===== config.mk =====
export PLATFORM = asap7
export DESIGN_NAME = port_arbiter6
export DESIGN_NICKNAME = d
export VERILOG_FILES = /design/src/rtl/port_arbiter6_pkg.sv /design/src/rtl/port_arbiter6_onehotmux.sv /design/src/rtl/port_arbiter6.sv
export SDC_FILE = /design/constraint.sdc
export NUM_CORES = 1
export LEC_CHECK = 0
export ABC_AREA = 1
export BUFFER_PORTS_ARGS = -buffer_cell BUFx2_ASAP7_75t_R
export CAP_MARGIN = 40
export CORE_UTILIZATION = 27
export CORNER = BC
export CTS_CLUSTER_SIZE = 12
export DETAILED_ROUTE_END_ITERATION = 8
export PLACE_DENSITY_LB_ADDON = 0.1
export REMOVE_ABC_BUFFERS = 1
export SYNTH_ARGS = -nofsm -noshare
export SYNTH_HDL_FRONTEND = slang
export SYNTH_HIERARCHICAL = 1
export SYNTH_MINIMUM_KEEP_SIZE = 0
export SYNTH_SLANG_ARGS = --single-unit

===== constraint.sdc =====
# times in ps, capacitances in fF
create_clock -name clk -period 276 [get_ports clk]
set_input_delay 13.8 -clock clk [delete_from_list [all_inputs] [get_ports clk]]
set_output_delay 13.8 -clock clk [all_outputs]
set_load 1 [all_outputs]

===== src/rtl/port_arbiter6_pkg.sv =====
// rtl/port_arbiter6_pkg.sv - shared constants, state type and index helpers for port_arbiter6
package port_arbiter6_pkg;

  localparam int ARB_N = 6;
  localparam int IDX_W = 3;

  typedef enum logic {
    IDLE  = 1'b0,
    GRANT = 1'b1
  } state_t;

  function automatic logic [IDX_W-1:0] onehot_to_idx(input logic [ARB_N-1:0] oh);
    logic [IDX_W-1:0] idx;
    idx = '0;
    for (int i = 0; i < ARB_N; i++) begin
      if (oh[i]) idx = idx | IDX_W'(i);
    end
    return idx;
  endfunction

  // Rotate so that bit n lands at position 0.
  function automatic logic [ARB_N-1:0] rot_down(input logic [ARB_N-1:0] v,
                                                input logic [IDX_W-1:0] n);
    logic [2*ARB_N-1:0] dbl;
    dbl = {v, v} >> n;
    return dbl[ARB_N-1:0];
  endfunction

  function automatic logic [ARB_N-1:0] rot_up(input logic [ARB_N-1:0] v,
                                              input logic [IDX_W-1:0] n);
    logic [2*ARB_N-1:0] dbl;
    dbl = {v, v} << n;
    return dbl[2*ARB_N-1:ARB_N];
  endfunction

  function automatic logic [IDX_W-1:0] next_idx(input logic [IDX_W-1:0] idx);
    return (idx == IDX_W'(ARB_N - 1)) ? '0 : idx + 1'b1;
  endfunction

endpackage


===== src/rtl/port_arbiter6_onehotmux.sv =====
// rtl/port_arbiter6_onehotmux.sv - six-input one-hot AND-OR data mux, input 0 when select is empty
module port_arbiter6_onehotmux
  import port_arbiter6_pkg::*;
#(
  parameter int WIDTH = 32
) (
  input  logic [ARB_N-1:0] sel,
  input  logic [WIDTH-1:0] din [ARB_N],
  output logic [WIDTH-1:0] dout
);

  always_comb begin
    dout = '0;
    for (int i = 0; i < ARB_N; i++) begin
      dout = dout | (din[i] & {WIDTH{sel[i]}});
    end
    if (sel == '0) dout = din[0];
  end

endmodule


===== src/rtl/port_arbiter6.sv =====
// rtl/port_arbiter6.sv - six-way round-robin burst arbiter for a shared valid/ready resource port
module port_arbiter6
  import port_arbiter6_pkg::*;
#(
  parameter int WIDTH     = 32,
  parameter int MAX_BURST = 16
) (
  input  logic             clk,
  input  logic             reset_n,
  input  logic [ARB_N-1:0] req,
  input  logic [ARB_N-1:0] last,
  input  logic [WIDTH-1:0] in0,
  input  logic [WIDTH-1:0] in1,
  input  logic [WIDTH-1:0] in2,
  input  logic [WIDTH-1:0] in3,
  input  logic [WIDTH-1:0] in4,
  input  logic [WIDTH-1:0] in5,
  input  logic             res_ready,
  output logic             res_valid,
  output logic [WIDTH-1:0] res_data,
  output logic             res_last,
  output logic [ARB_N-1:0] grant,
  output logic [IDX_W-1:0] grant_idx,
  output logic             busy
);

  localparam int CNT_W = $clog2(MAX_BURST + 1);
  localparam logic [CNT_W-1:0] CNT_MAX = CNT_W'(MAX_BURST);

  state_t           state, state_nx;
  logic [ARB_N-1:0] grant_nx;
  logic [IDX_W-1:0] idx_nx;
  logic [IDX_W-1:0] ptr, ptr_nx;
  logic [CNT_W-1:0] count, count_nx;
  logic [CNT_W-1:0] count_inc;

  logic [ARB_N-1:0] req_rot;
  logic [ARB_N-1:0] first_rot;
  logic [ARB_N-1:0] pick_oh;
  logic [IDX_W-1:0] pick_idx;
  logic             req_sel;
  logic             beat;

  logic [WIDTH-1:0] in_arr [ARB_N];

  assign in_arr[0] = in0;
  assign in_arr[1] = in1;
  assign in_arr[2] = in2;
  assign in_arr[3] = in3;
  assign in_arr[4] = in4;
  assign in_arr[5] = in5;

  // Priority pick: rotate ptr to bit 0, isolate lowest set bit, rotate back.
  assign req_rot   = rot_down(req, ptr);
  assign first_rot = req_rot & (~req_rot + 1'b1);
  assign pick_oh   = rot_up(first_rot, ptr);
  assign pick_idx  = onehot_to_idx(pick_oh);

  // The resource sees no beat during a reset cycle, even mid-burst.
  assign req_sel   = |(grant & req);
  assign res_valid = req_sel & reset_n;
  assign res_last  = |(grant & last);
  assign busy      = (state == GRANT);
  assign beat      = res_valid & res_ready;
  assign count_inc = count + 1'b1;

  port_arbiter6_onehotmux #(
    .WIDTH(WIDTH)
  ) u_mux (
    .sel (grant),
    .din (in_arr),
    .dout(res_data)
  );

  always_comb begin
    state_nx = state;
    grant_nx = grant;
    idx_nx   = grant_idx;
    ptr_nx   = ptr;
    count_nx = count;
    case (state)
      IDLE: begin
        if (|req) begin
          state_nx = GRANT;
          grant_nx = pick_oh;
          idx_nx   = pick_idx;
          count_nx = '0;
        end
      end
      GRANT: begin
        if (!req_sel) begin
          state_nx = IDLE;
          grant_nx = '0;
          idx_nx   = '0;
          ptr_nx   = next_idx(grant_idx);
          count_nx = '0;
        end else if (beat) begin
          count_nx = count_inc;
          if (res_last || (count_inc == CNT_MAX)) begin
            state_nx = IDLE;
            grant_nx = '0;
            idx_nx   = '0;
            ptr_nx   = next_idx(grant_idx);
            count_nx = '0;
          end
        end
      end
      default: begin
        state_nx = IDLE;
        grant_nx = '0;
        idx_nx   = '0;
      end
    endcase
  end

  always_ff @(posedge clk) begin
    if (!reset_n) begin
      state     <= IDLE;
      grant     <= '0;
      grant_idx <= '0;
      ptr       <= '0;
      count     <= '0;
    end else begin
      state     <= state_nx;
      grant     <= grant_nx;
      grant_idx <= idx_nx;
      ptr       <= ptr_nx;
      count     <= count_nx;
    end
  end

endmodule

After elaboration in Yosys (flattened, before gate mapping). Index checks and enable logic that the tools add are counted.

Bits of input ports: 207. Flip-flop bits (word level): 18. Output and inout port bits: 44. Word-level logic and storage cells: 73.

Bitwise gates (word level): 18. Reductions and logical operators: 8. Mux-type cells: 30. Eq/ne operators: 7. Shift-type cells: 2. $add $sub $neg: 3.

Operators with widths (number): 32-bit AND (6); 32-bit OR (5); 32-bit two-way mux (1); 3-bit two-way mux (10); 6-bit two-way mux (4); 5-bit two-way mux (4); 6-bit AND (3); 6-bit OR reduction (3); 6-bit case mux with 2 select lines (1); 12-bit by 3-bit << shifter with 12-bit output (1); 12-bit by 3-bit right shift with 6-bit output (1); 5-bit case mux with 2 select lines (1); 6-bit by 1-bit adder with 6-bit output, second input constant (1); 6-bit logical NOT (1); 3-bit by 2-bit inequality test with 1-bit output, second input constant (2); 6-bit inverter (1); 3-bit case mux with 2 select lines (1); 3-bit AND reduction (2); 5-bit by 1-bit adder with 5-bit output, second input constant (1); 5-bit equality test, second input constant (1); 1-bit two-way mux (5); 2-bit two-way mux (2); 2-bit by 1-bit inequality test with 1-bit output, second input constant (2); 3-bit by 1-bit adder with 3-bit output, second input constant (1); other kinds (7) (8).

Longest topological paths before layout. Gate-level depths: netlist of the first run.

Word-level depth: 12. Mapped depth: 15. Depth with buffers taken out: 13.

Hierarchy. The synthesis of the first run kept the hierarchy.

By module, submodules not included: port_arbiter6_onehotmux (cells each 357, area each 34.657 µm², seq. area each 0.000 µm², times used 1); port_arbiter6 (cells each 235, area each 27.206 µm², seq. area each 5.249 µm², times used 1).

Least setup slack after synthesis of the first run. OpenSTA, ideal clock, no wires.

Kind: register to register. Start point: register ptr[0]. End point: register grant[2]. Path buffers: 2. Cell stages (with the launch flop): 15. Data required time: 264.3 ps. Setup time: 11.7 ps. Slack: 40.1 ps. Arrival: 224.2 ps. Period minus slack after synthesis: 235.9 ps. Path through: DFFHQNx1 -> BUFx12f -> INVx8 -> BUFx12f -> NAND2x2 -> AOI21x1 -> OAI21x1 -> NAND2x2 -> NOR3x2 -> NAND2x2 -> NAND2x2 -> AOI21x1 -> OAI21x1 -> NAND2x1 -> OAI22x1.

Cells in the longest elaborated chain, start to end: 7.

Ends and longest elaborated chain: from (decl) (RTL line port_arbiter6.sv:33) `logic [IDX_W-1:0] ptr, ptr_nx;`; from (signal assigned) (RTL line port_arbiter6.sv:127) `ptr <= ptr_nx;`; 12-bit by 3-bit right shift with 6-bit output (RTL line port_arbiter6_pkg.sv:25) `dbl = {v, v} >> n;`; 6-bit inverter (RTL line port_arbiter6.sv:55) `assign first_rot = req_rot & (~req_rot + 1'b1);`; 6-bit by 1-bit adder with 6-bit output (RTL line port_arbiter6.sv:55); 6-bit AND (RTL line port_arbiter6.sv:55); 12-bit by 3-bit << shifter with 12-bit output * (RTL line port_arbiter6_pkg.sv:32) `dbl = {v, v} << n;`; 6-bit two-way mux * (RTL line port_arbiter6.sv:83) `if (|req) begin`; 6-bit case mux with 2 select lines * (RTL line port_arbiter6.sv:81) `case (state)`; to (signal assigned) (RTL line port_arbiter6.sv:125) `grant <= grant_nx;`; to (decl) (RTL line port_arbiter6.sv:22) `output logic [ARB_N-1:0] grant,`.

Every way passes the cells marked *; elsewhere a longest branch is shown, timed or not. The select of a mux whose other input is x is not followed. A chain may end at the register's enable or synchronous reset.

Worst setup path in the final report of the first run.
Start point: register grant[4]. End point: output res_data[14].

Cells in the longest elaborated chain, start to end: 4. Elaborated cells on any way between the ends: 5. Those cells by class: mux (1); bitwise (3); reduce/logical (1).

Ends and longest elaborated chain: 32-bit AND (RTL line port_arbiter6_onehotmux.sv:15) `dout = dout | (din[i] & {WIDTH{sel[i]}});`; 32-bit OR (2 in a row) (RTL line port_arbiter6_onehotmux.sv:15); 32-bit two-way mux * (RTL line port_arbiter6_onehotmux.sv:17) `if (sel == '0) dout = din[0];`; to (decl) (RTL line port_arbiter6.sv:20) `output logic [WIDTH-1:0] res_data,`.

Every way passes the cells marked *; elsewhere a longest branch is shown, timed or not.

==> summary.md, run 1 <==
| Metric | Value |
|---|---|
| Status | `finished clean` |
| Nets | `1041` |
| Antenna Cells | `0` |
| Internal power | `1090 µW` |
| CTS Root Cell | `BUFx4` |
| Pin count of the biggest net entering global routing | `30` |
| Layout cell share with drive strength beyond 1 | `0.407` |
| Detailed Route Iter0 Violations | `67` |
| H-tree level count | `1` |
| Vias in the first global route | `6036` |
| CP required | `262 ps` |
| Hold Vio Cnt, Final | `0` |
| FF-to-FF Start | `ptr[0]$_SDFFE_PN0P_` |
| Clock Sinks | `18` |
| Clk buf depth | `2` |
| Routed Antenna Nets | `0` |
| R2R depth | `14` |
| Via density | `6.26` |
| Placement Rows | `55` |
| First-pass GRT wire length | `3160 µm` |
| CORE AREA | `224 µm²` |
| RSZ-0062 raised after global routing | `no` |
| Area leader, netlist | `NAND2x1` |
| Non-filler instance count after layout | `943` |
| M3 wire len | `889 µm` |
| Power share of the clock group | `0.027` |
| Worst Setup End Kind | `output pin` |
| Critical path type | `flip-flop to output pin` |
| GP Congestion | `0.577` |
| # setup viols final | `0` |
| Drt wl/cell | `2.19 µm` |
| VDD IR max | `9110 µV` |
| Mapped cell area | `61.9 µm²` |
| Vias | `5903` |
| Max Clock Freq | `3.80 GHz` |
| Min-delay worst type | `input pin to flip-flop` |
| DP Cell Count | `937` |
| Slack of the critical path | `12.6 ps` |
| GR Overflow Total | `0` |
| Top-area cell type share of the netlist area | `0.214` |
| WL M4 | `168 µm` |
| Top-count cell post-synth | `NAND2x1` |
| Hpwl dp | `1750 µm` |
| Hold path endpoint | `busy$_SDFF_PN0_` |
| Starting Density | `0.277` |
| Clk Latency, worst-skew pair | `38 ps` |
| Setup TNS | `0 ps` |
| Reg2reg end | `grant[3]$_SDFFE_PN0P_` |
| Tcrit/Tclk final | `0.954` |
| Final Max Slew Viols | `0` |
| Routed wire length | `2070 µm` |
| Synth cell types | `30` |
| Gr usage total | `0.0834` |
| WL M2 | `803 µm` |
| Synth Register Bits | `18` |
| Die area | `294 µm²` |
| 1st-pass router iterations | `3` |
| Die H | `17.1 µm` |
| Least-Margin Pin Slew | `78.0 ps` |
| Max-cap violations | `0` |
| WHS Path Cells | `3` |
| Async SR Flop Fraction | `0` |
| Post-synth top cells | `151 x NAND2x1, 98 x INVx1, 89 x OAI21x1, 35 x AOI21x1, 27 x NAND2x2` |
| Seq pwr share | `0.071` |
| Post-synth top flop | `DFFHQNx1` |
| # port buffers | `250` |
| Post-synthesis sequential area ratio | `0.0848` |
| Drt drc | `0` |
| P_sw | `1400 µW` |
| IO Pins | `251` |
| Die W | `17.1 µm` |
| Critical hold path startpoint | `reset_n` |
| Logic pwr share | `0.902` |
| Synth Instances | `592` |
| Sw Share | `0.562` |
| CP Max Fanout | `25` |
| Ys Warns | `33` |
| Area grow syn2layout | `32.1%` |
| Clk_skew | `1.51 ps` |
| Dpl ws | `13.8 ps` |
| Static leakage | `0.0511 µW` |
| Slew headroom | `0.756` |
| Mean Syn Cell Area | `0.104 µm²` |
| Min cycle time layout | `263 ps` |
| Crit start category | `flip-flop` |
| Synth area leaders | `NAND2x1 21%, OAI21x1 17%, DFFHQNx1 8.5%, INVx1 6.9%, AOI21x1 6.6%` |
| CP arrival | `250 ps` |
| CTS Buf Count | `3` |
| CTS tree | `built` |
| Clock-pin slew on the worst setup and hold paths | `16 ps` |
| PwrDens | `30400 nW/µm²` |
| R2R Setup Slk | `17 ps` |
## metrics by stage
| stage | hold slack, ps | total power [µW] | instance area [µm²] | util |
|---|---|---|---|---|
| CTS | 5.53 | 2510 | 81.6 | 0.365 |
| floorplan | 13.8 | 1890 | 58.1 | - |
| detailed placement | 36.0 | 2440 | 81.2 | 0.363 |
| global route | 7.04 | 2610 | 81.8 | 0.365 |
| global placement | 36.2 | 2430 | 81.2 | 0.363 |
| finish | 5.56 | 2490 | 81.8 | 0.365 |
## worst max path at each step
stage	cells after the start	from	end	slack, ps
2_1_floorplan	11	ptr[1]$_SDFFE_PN0P_	grant_idx[2]$_SDFFE_PN0P_	-32
3_3_place_gp	13	ptr[0]$_SDFFE_PN0P_	grant_idx[2]$_SDFFE_PN0P_	19
3_5_place_dp	13	ptr[0]$_SDFFE_PN0P_	grant_idx[2]$_SDFFE_PN0P_	14
4_1_cts	8	grant[2]$_SDFFE_PN0P_	res_data[29]	5
5_1_grt	8	grant[4]$_SDFFE_PN0P_	res_data[3]	0.2
6_report	8	grant[4]$_SDFFE_PN0P_	res_data[14]	13
## cells by family (layout without fill, tap and decap cells)
| logic type | Yosys count | count (layout) | share of synthesized area |
|---|---|---|---|
| and+or+nand+nor | 269 | 269 | 0.460 |
| AOI/OAI and AO/OA | 166 | 166 | 0.314 |
| buffers and inverters | 139 | 380 | 0.141 |
| DFF | 18 | 18 | 0.0848 |
## layout by cell type, fill, tap and decap left out, types with 8 or more instances in the layout
cell | Yosys | final
NOR3x1 | 19 | 19
BUFx2 | 9 | 251
OA21x2 | 10 | 10
AND2x2 | 11 | 11
NAND3x1 | 16 | 16
NOR2x1 | 26 | 26
OAI21x1 | 89 | 89
NAND2x2 | 27 | 27
AO22x1 | 17 | 17
INVx2 | 9 | 9
AND3x1 | 8 | 8
INVx1 | 98 | 98
AO21x1 | 9 | 9
DFFHQNx1 | 18 | 18
BUFx3 | 9 | 12
NAND2x1 | 151 | 151
AOI21x1 | 35 | 35
## sequential cells by signal, indices dropped and copies added, names as in the netlist
register and flops:
count 5, grant 6, ptr 3, grant_idx 3, busy 1
## per-layer routing
metal | vias up | part of all wire | GRT usage
M7 | - | 0 | 0
M6 | 0 | 0 | 0
M5 | 2 | 0.10 | 0.0456
M4 | 183 | 0.081 | 0.0232
M3 | 374 | 0.43 | 0.158
M2 | 2990 | 0.39 | 0.182
M1 | 2354 | - | -
## layout make-up
cell class,count,area [µm²]
fillers,1234,142
well taps,110,3.21
multi-input cells,435,47.9
flip-flops and latches,18,5.25
repair buffers,268,20.0
inverters,108,4.96
clock buffers,4,0.423
## what timing repair did
item / 4_1_cts / 5_1_grt
resized for setup: 0 / 1
hold endpoints to repair: 1 / 0
hold buffers: 1 / 0
endpoints found under the setup margin: 0 / 9
setup buffers: 0 / 1
## worst max-delay path: stages (launching register included)
cell      delay [ps]
DFFHQNx1          35
INVx1             18
BUFx3             41
INVx1             19
BUFx3             27
OAI21x1           18
NOR3x1            18
NAND2x2            9
BUFx2             14
## power by group through the flow
stage	Clock, µW	Combinational, µW	Sequential, µW
after floorplan	0	1680	216
after detailed placement	0	2260	182
after global routing	71.1	2360	179
after global placement	0	2250	182
after CTS	68.5	2260	178
final	67.5	2240	178
Note: power is estimated with default switching activity, not from simulation.
==> inputs of run 2 (changes only) <==
- RECOVER_POWER: not set -> 100
- SKIP_LAST_GASP: not set -> 1
==> run 2 against run 1 <==
Cell area decreased by 0.29%. Register-to-register slack about the same. Die area unchanged. Critical path type unchanged. Combinational power about the same. Largest cell class unchanged. Sequential power about the same. Clock-buffer cell count unchanged. Critical endpoint is now res_data[11]. Worst hold slack got worse by 0.35 ps. Utilization decreased by 0.10 points. Clock power about the same.
==> summary.md, run 2 (synthesized netlist as in run 1, its figures left out) <==
| Metric | Value |
|---|---|
| Hpwl dp | `1750 µm (unchanged)` |
| Drt wl/cell | `2.19 µm (about the same)` |
| Utilization after layout | `0.364 (-0.00104)` |
| Setup TNS | `0 ps (unchanged)` |
| R2R depth | `14 (unchanged)` |
| # setup viols final | `0 (unchanged)` |
| Static leakage | `0.0508 µW (-0.59%)` |
| Reg2reg end | `grant[3]$_SDFFE_PN0P_` |
| Most frequent cells in the layout | `255 x BUFx2, 152 x NAND2x1, 98 x INVx1` |
| # port buffers | `250 (unchanged)` |
| CTS Buf Count | `3 (unchanged)` |
| Clock Sinks | `18 (unchanged)` |
| DP Area | `81.2 µm² (unchanged)` |
| Most common cell after layout, fill and taps aside | `BUFx2` |
| Clock-pin slew on the worst setup and hold paths | `16 ps (about the same)` |
| Slew headroom | `0.680 (-0.0765)` |
| DP Cell Count | `937 (unchanged)` |
| Clk_skew | `1.48 ps (-0.0393 ps)` |
| Nets | `1041 (unchanged)` |
| GP Congestion | `0.577 (unchanged)` |
| GRT M4 Usage | `0.0232 (unchanged)` |
| Largest regs | `grant (6), count (5)` |
| Placement Rows | `55 (unchanged)` |
| 1st-pass router iterations | `3 (unchanged)` |
| Min cycle time layout | `266 ps (+3.05 ps)` |
| Critical hold path startpoint | `reset_n` |
| Min-delay worst type | `input pin to flip-flop` |
| Hold Vio Cnt, Final | `0 (unchanged)` |
| Max reg flops | `6 (unchanged)` |
| Vias | `5897 (-0.10%)` |
| Antenna Cells | `0 (unchanged)` |
| Detailed Route Iter0 Violations | `36 (-46%)` |
| First-pass GRT wire length | `3160 µm (unchanged)` |
| Area of the multi-input gates | `47.8 µm² (-0.24%)` |
| Reg area | `5.25 µm² (unchanged)` |
| R2R Setup Slk | `17 ps (about the same)` |
| CP Max Fanout | `27 (+8.0%)` |
| Fillers | `1237 (+0.24%)` |
| Hold path endpoint | `busy$_SDFF_PN0_` |
| Routed Antenna Nets | `0 (unchanged)` |
| Most flop-heavy register | `grant` |
| Die area | `294 µm² (unchanged)` |
| Origin of the worst setup path | `grant[3]$_SDFFE_PN0P_` |
| Critical path type | `flip-flop to output pin` |
| WHS Path Cells | `3 (unchanged)` |
| Max Clock Freq | `3.75 GHz (-1.1%)` |
| Die W | `17.1 µm (unchanged)` |
| Pin count of the biggest net entering global routing | `30 (unchanged)` |
| Drt drc | `0 (unchanged)` |
| GRT busiest layer | `M2` |
| Max-cap violations | `0 (unchanged)` |
| M2 GRT Util | `0.182 (unchanged)` |
| FF-to-FF Start | `ptr[0]$_SDFFE_PN0P_` |
| Non-filler instance count after layout | `943 (unchanged)` |
| Clk buf depth | `2 (unchanged)` |
| Status | `finished clean` |
| Vias in the first global route | `6036 (unchanged)` |
| Starting Density | `0.277 (unchanged)` |
| CTS Root Cell | `BUFx4` |
| CTS tree | `built` |
| WL M4 | `165 µm (-1.8%)` |
| WL M2 | `800 µm (-0.37%)` |
| Routed wire length | `2070 µm (about the same)` |
| Layout cell share with drive strength beyond 1 | `0.406 (-0.00120)` |
| CP arrival | `253 ps (+3 ps)` |
| Final Instance Area | `81.5 µm² (-0.29%)` |
| Worst Setup End Kind | `output pin` |
| Final Max Slew Viols | `0 (unchanged)` |
| CORE AREA | `224 µm² (unchanged)` |
| RSZ-0062 raised after global routing | `no` |
| Gr usage total | `0.0834 (unchanged)` |
| H-tree level count | `1 (unchanged)` |
| Area grow syn2layout | `31.8%` |
| Die H | `17.1 µm (unchanged)` |
| GR Util M3 | `0.158 (unchanged)` |
| PwrDens | `30300 nW/µm² (-0.43%)` |
| GR Overflow Total | `0 (unchanged)` |
| Via density | `6.25 (-0.10%)` |
| CP required | `262 ps (about the same)` |
| Tcrit/Tclk final | `0.965 (+0.0110)` |
| Crit start category | `flip-flop` |
| Least-Margin Pin Slew | `103 ps (+24.5 ps)` |
| Clk Latency, worst-skew pair | `38 ps (about the same)` |
| IO Pins | `251 (unchanged)` |
| M3 wire len | `894 µm (+0.56%)` |
| VDD IR max | `9150 µV (+0.44%)` |
run 2: cell types whose count changed in the layout (fill, tap and decap cells not counted):
cell	before	now
BUFx3	12	9
AND2x4	1	0
BUFx2	251	255
NAND2x1	151	152
AND2x2	11	12
NAND2x2	27	26
BUFx6f	4	3
run 2: metrics by stage:
| stage | hold slack [ps] | setup WS [ps] | total power [µW] |
|---|---|---|---|
| 6_report | 5.21 | 9.54 | 2470 |
| 2_1_floorplan | 13.8 | -32.3 | 1890 |
| 5_1_grt | 6.15 | 0.236 | 2590 |
| 4_1_cts | 5.53 | 5.23 | 2510 |
| 3_3_place_gp | 36.2 | 18.8 | 2430 |
| 3_5_place_dp | 36.0 | 13.8 | 2440 |
run 2: repair_timing:
item | 4_1_cts | 5_1_grt
hold buffers | 1 | 0
setup endpoints to repair | 0 | 9
endpoints found under the hold margin | 1 | 0
gates resized for setup | 0 | 1
setup buffers | 0 | 1
run 2: layer usage:
layer	share of wire	up-vias
M1	-	2354
M2	0.39	2994
M3	0.43	364
M4	0.080	183
M5	0.10	2
M6	0	0
M7	0	-
run 2: power breakdown:
part	leakage [µW]	internal (µW)	switching (µW)
logic	0.0476	887	1340
registers	0.00293	155	22.5
clock network	0.000315	34.8	32.7
run 2: how the worst max path moves through the flow:
stage / end / depth (start not counted)
3_3_place_gp: grant_idx[2]$_SDFFE_PN0P_ / 13
6_report: res_data[11] / 8
5_1_grt: res_data[3] / 8
3_5_place_dp: grant_idx[2]$_SDFFE_PN0P_ / 13
4_1_cts: res_data[29] / 8
2_1_floorplan: grant_idx[2]$_SDFFE_PN0P_ / 11
run 2: worst max-delay path: stages, from the launching register on:
cell	delay, ps
DFFHQNx1	45
INVx2	8
BUFx2	49
NOR2x2	19
AND3x1	16
BUFx6f	22
NAND2x2	17
NAND2x2	7
BUFx2	15
run 2: layout make-up:
class,instances,area share
multi-input cells,435,0.586
repair buffers,268,0.244
flip-flops and latches,18,0.0644
inverters,108,0.0608
well taps,110,0.0393
clock buffers,4,0.00519
==> inputs of run 3 (changes only) <==
- SETUP_SLACK_MARGIN: not set -> 50.0
==> run 3 against run 2 <==
Global-route usage rose by 0.31 points. Combinational power rose by 8%. Utilization rose by 1.8 points. Register-to-register slack improved by 9 ps. Setup slack improved by 14 ps. Clock power barely moved. Critical path type unchanged. Largest cell class unchanged.
==> summary.md, run 3 (synthesized netlist as in run 1, its figures left out) <==
| Metric | Value |
|---|---|
| Status | `finished clean` |
| Vias | `6108 (+3.6%)` |
| Vias in the first global route | `6129 (+1.5%)` |
| Layout cell share with drive strength beyond 1 | `0.435 (+0.0293)` |
| Final Max Slew Viols | `0 (unchanged)` |
| Worst Setup End Kind | `output pin` |
| DP Cell Count | `937 (unchanged)` |
| Max stage delay on crit path | `41 ps (-7 ps)` |
| Most common cell after layout, fill and taps aside | `BUFx2` |
| Cell repeated most along the worst path | `BUFx2` |
| Crit-path slowest cell | `DFFHQNx1` |
| Die W | `17.1 µm (unchanged)` |
| Utilization after layout | `0.382 (+0.0177)` |
| Clock Sinks | `18 (unchanged)` |
| IO Pins | `251 (unchanged)` |
| Critical path's top delay family | `buffers and inverters` |
| Antenna Cells | `0 (unchanged)` |
| Non-filler instance count after layout | `972 (+3.1%)` |
| Via density | `6.28 (+0.49%)` |
| Die area | `294 µm² (unchanged)` |
| CTS Root Cell | `BUFx4` |
| Clk_skew | `1.60 ps (+0.124 ps)` |
| Slew headroom | `0.775 (+0.0953)` |
| CTS Buf Count | `3 (unchanged)` |
| Nets | `1070 (+2.8%)` |
| Clk Latency, worst-skew pair | `38 ps (about the same)` |
| Pin count of the biggest net entering global routing | `28 (-6.7%)` |
| Static leakage | `0.0556 µW (+9.5%)` |
| Max Clock Freq | `3.96 GHz (+5.5%)` |
| Internal power | `1210 µW (+12%)` |
| Routed wire length | `2220 µm (+7.3%)` |
| Starting Density | `0.277 (unchanged)` |
| Min-delay worst type | `input pin to flip-flop` |
| Clk buf depth | `2 (unchanged)` |
| RSZ-0062 raised after global routing | `yes` |
| # port buffers | `250 (unchanged)` |
| Max reg flops | `6 (unchanged)` |
| Clock-pin slew on the worst setup and hold paths | `16 ps (about the same)` |
| Max-cap violations | `0 (unchanged)` |
| Sw Share | `0.545 (-0.0194)` |
| Most frequent cells in the layout | `260 x BUFx2, 147 x NAND2x1, 95 x INVx1` |
| Hpwl dp | `1750 µm (unchanged)` |
| Hold Vio Cnt, Final | `0 (unchanged)` |
| Placement Rows | `55 (unchanged)` |
| CP arrival | `239 ps (-14 ps)` |
| VDD IR max | `6700 µV (-27%)` |
| Crit-path cells | `INVx2, BUFx2, NOR2x1, AND3x1, BUFx2, NAND2x1, NAND2x2, BUFx2` |
| # setup viols final | `0 (unchanged)` |
| Fin Hold WS | `4.59 ps (-0.622 ps)` |
| Critical path type | `flip-flop to output pin` |
| Crit start category | `flip-flop` |
| Die H | `17.1 µm (unchanged)` |
| CORE AREA | `224 µm² (unchanged)` |
| Tcrit/Tclk final | `0.915 (-0.0506)` |
| Drt wl/cell | `2.28 µm (+4.1%)` |
| Setup TNS | `0 ps (unchanged)` |
| Least-Margin Pin Slew | `72.0 ps (-30.5 ps)` |
| P_sw | `1450 µW (+3.9%)` |
| CP Max Fanout | `17 (-37%)` |
| Drt drc | `0 (unchanged)` |
| First-pass GRT wire length | `3250 µm (+3.0%)` |
| Power share of the clock group | `0.025 (-0.002)` |
| Area grow syn2layout | `38.2%` |
| 1st-pass router iterations | `4 (+1)` |
| H-tree level count | `1 (unchanged)` |
| Routed Antenna Nets | `0 (unchanged)` |
| Min cycle time layout | `252 ps (-14.0 ps)` |
| Logic pwr share | `0.908 (+0.007)` |
| Gr usage total | `0.0864 (+0.00305)` |
| Fillers | `1239 (+0.16%)` |
| Most flop-heavy register | `grant` |
| GR Overflow Total | `0 (unchanged)` |
| CTS tree | `built` |
| Largest regs | `grant (6), count (5)` |
| Detailed Route Iter0 Violations | `40 (+11%)` |
| PwrDens | `31100 nW/µm² (+2.6%)` |
| WP buf/inv | `4 (unchanged)` |
| Seq pwr share | `0.067 (-0.005)` |
| GP Congestion | `0.577 (unchanged)` |
| CP required | `262 ps (about the same)` |
[run 3: metrics by stage]
stage	setup slack, ps	total power [µW]	area (µm²)
after floorplan	-32.3	1890	58.1
after global routing	14.2	2780	85.5
final	23.5	2660	85.5
after detailed placement	13.8	2440	81.2
after CTS	40.4	2690	84.8
after global placement	18.8	2430	81.2
[run 3: worst paths after layout]
check                   startpoint                     to  slack (ps)  cells past startpoint
max          grant[0]$_SDFFE_PN0P_           res_data[12]          24                      8
min                        reset_n    ptr[0]$_SDFFE_PN0P_           5                      3
max reg2reg  grant[0]$_SDFFE_PN0P_  count[2]$_SDFFE_PN0P_          26                     10
min reg2reg  count[1]$_SDFFE_PN0P_  count[1]$_SDFFE_PN0P_          41                      1
[run 3: power by group through the flow]
stage | logic (µW) | clock network, µW | registers, µW
global placement | 2250 | 0 | 182
detailed placement | 2260 | 0 | 182
floorplan | 1680 | 0 | 216
CTS | 2450 | 68.5 | 178
finish | 2410 | 67.3 | 177
global route | 2530 | 71.0 | 178
[run 3: worst min-delay path, delay by kind of cell]
| kind | cells | cell delay [ps] |
|---|---|---|
| AOI/OAI and AO/OA | 2 | 25 |
| buffers and inverters | 1 | 16 |
[run 3: final cells by class]
class	count	area [µm²]	share of cell area
Tap cell	110	3.21	0.0375
Clock buffer	4	0.423	0.00495
Sequential cell	18	5.25	0.0614
Multi-Input combinational cell	435	48.1	0.562
Inverter	108	5.04	0.0590
Timing Repair Buffer	297	23.5	0.275
[run 3: routing by layer]
| metal | share of wire | global-route usage | vias to the layer above | wire length (µm) |
|---|---|---|---|---|
| M6 | 0 | 0 | 0 | 0 |
| M3 | 0.44 | 0.164 | 413 | 976 |
| M4 | 0.083 | 0.0233 | 179 | 184 |
| M5 | 0.091 | 0.0441 | 2 | 202 |
| M7 | 0 | 0 | - | 0 |
| M1 | - | - | 2412 | - |
| M2 | 0.39 | 0.191 | 3102 | 854 |
[run 3: what timing repair did]
action,in CTS,in global routing
pin swaps,28,12
hold buffers,1,0
setup buffers,16,7
endpoints found under the hold margin,1,0
gates resized for setup,41,16
cloned,4,3
endpoints found under the setup margin,45,45
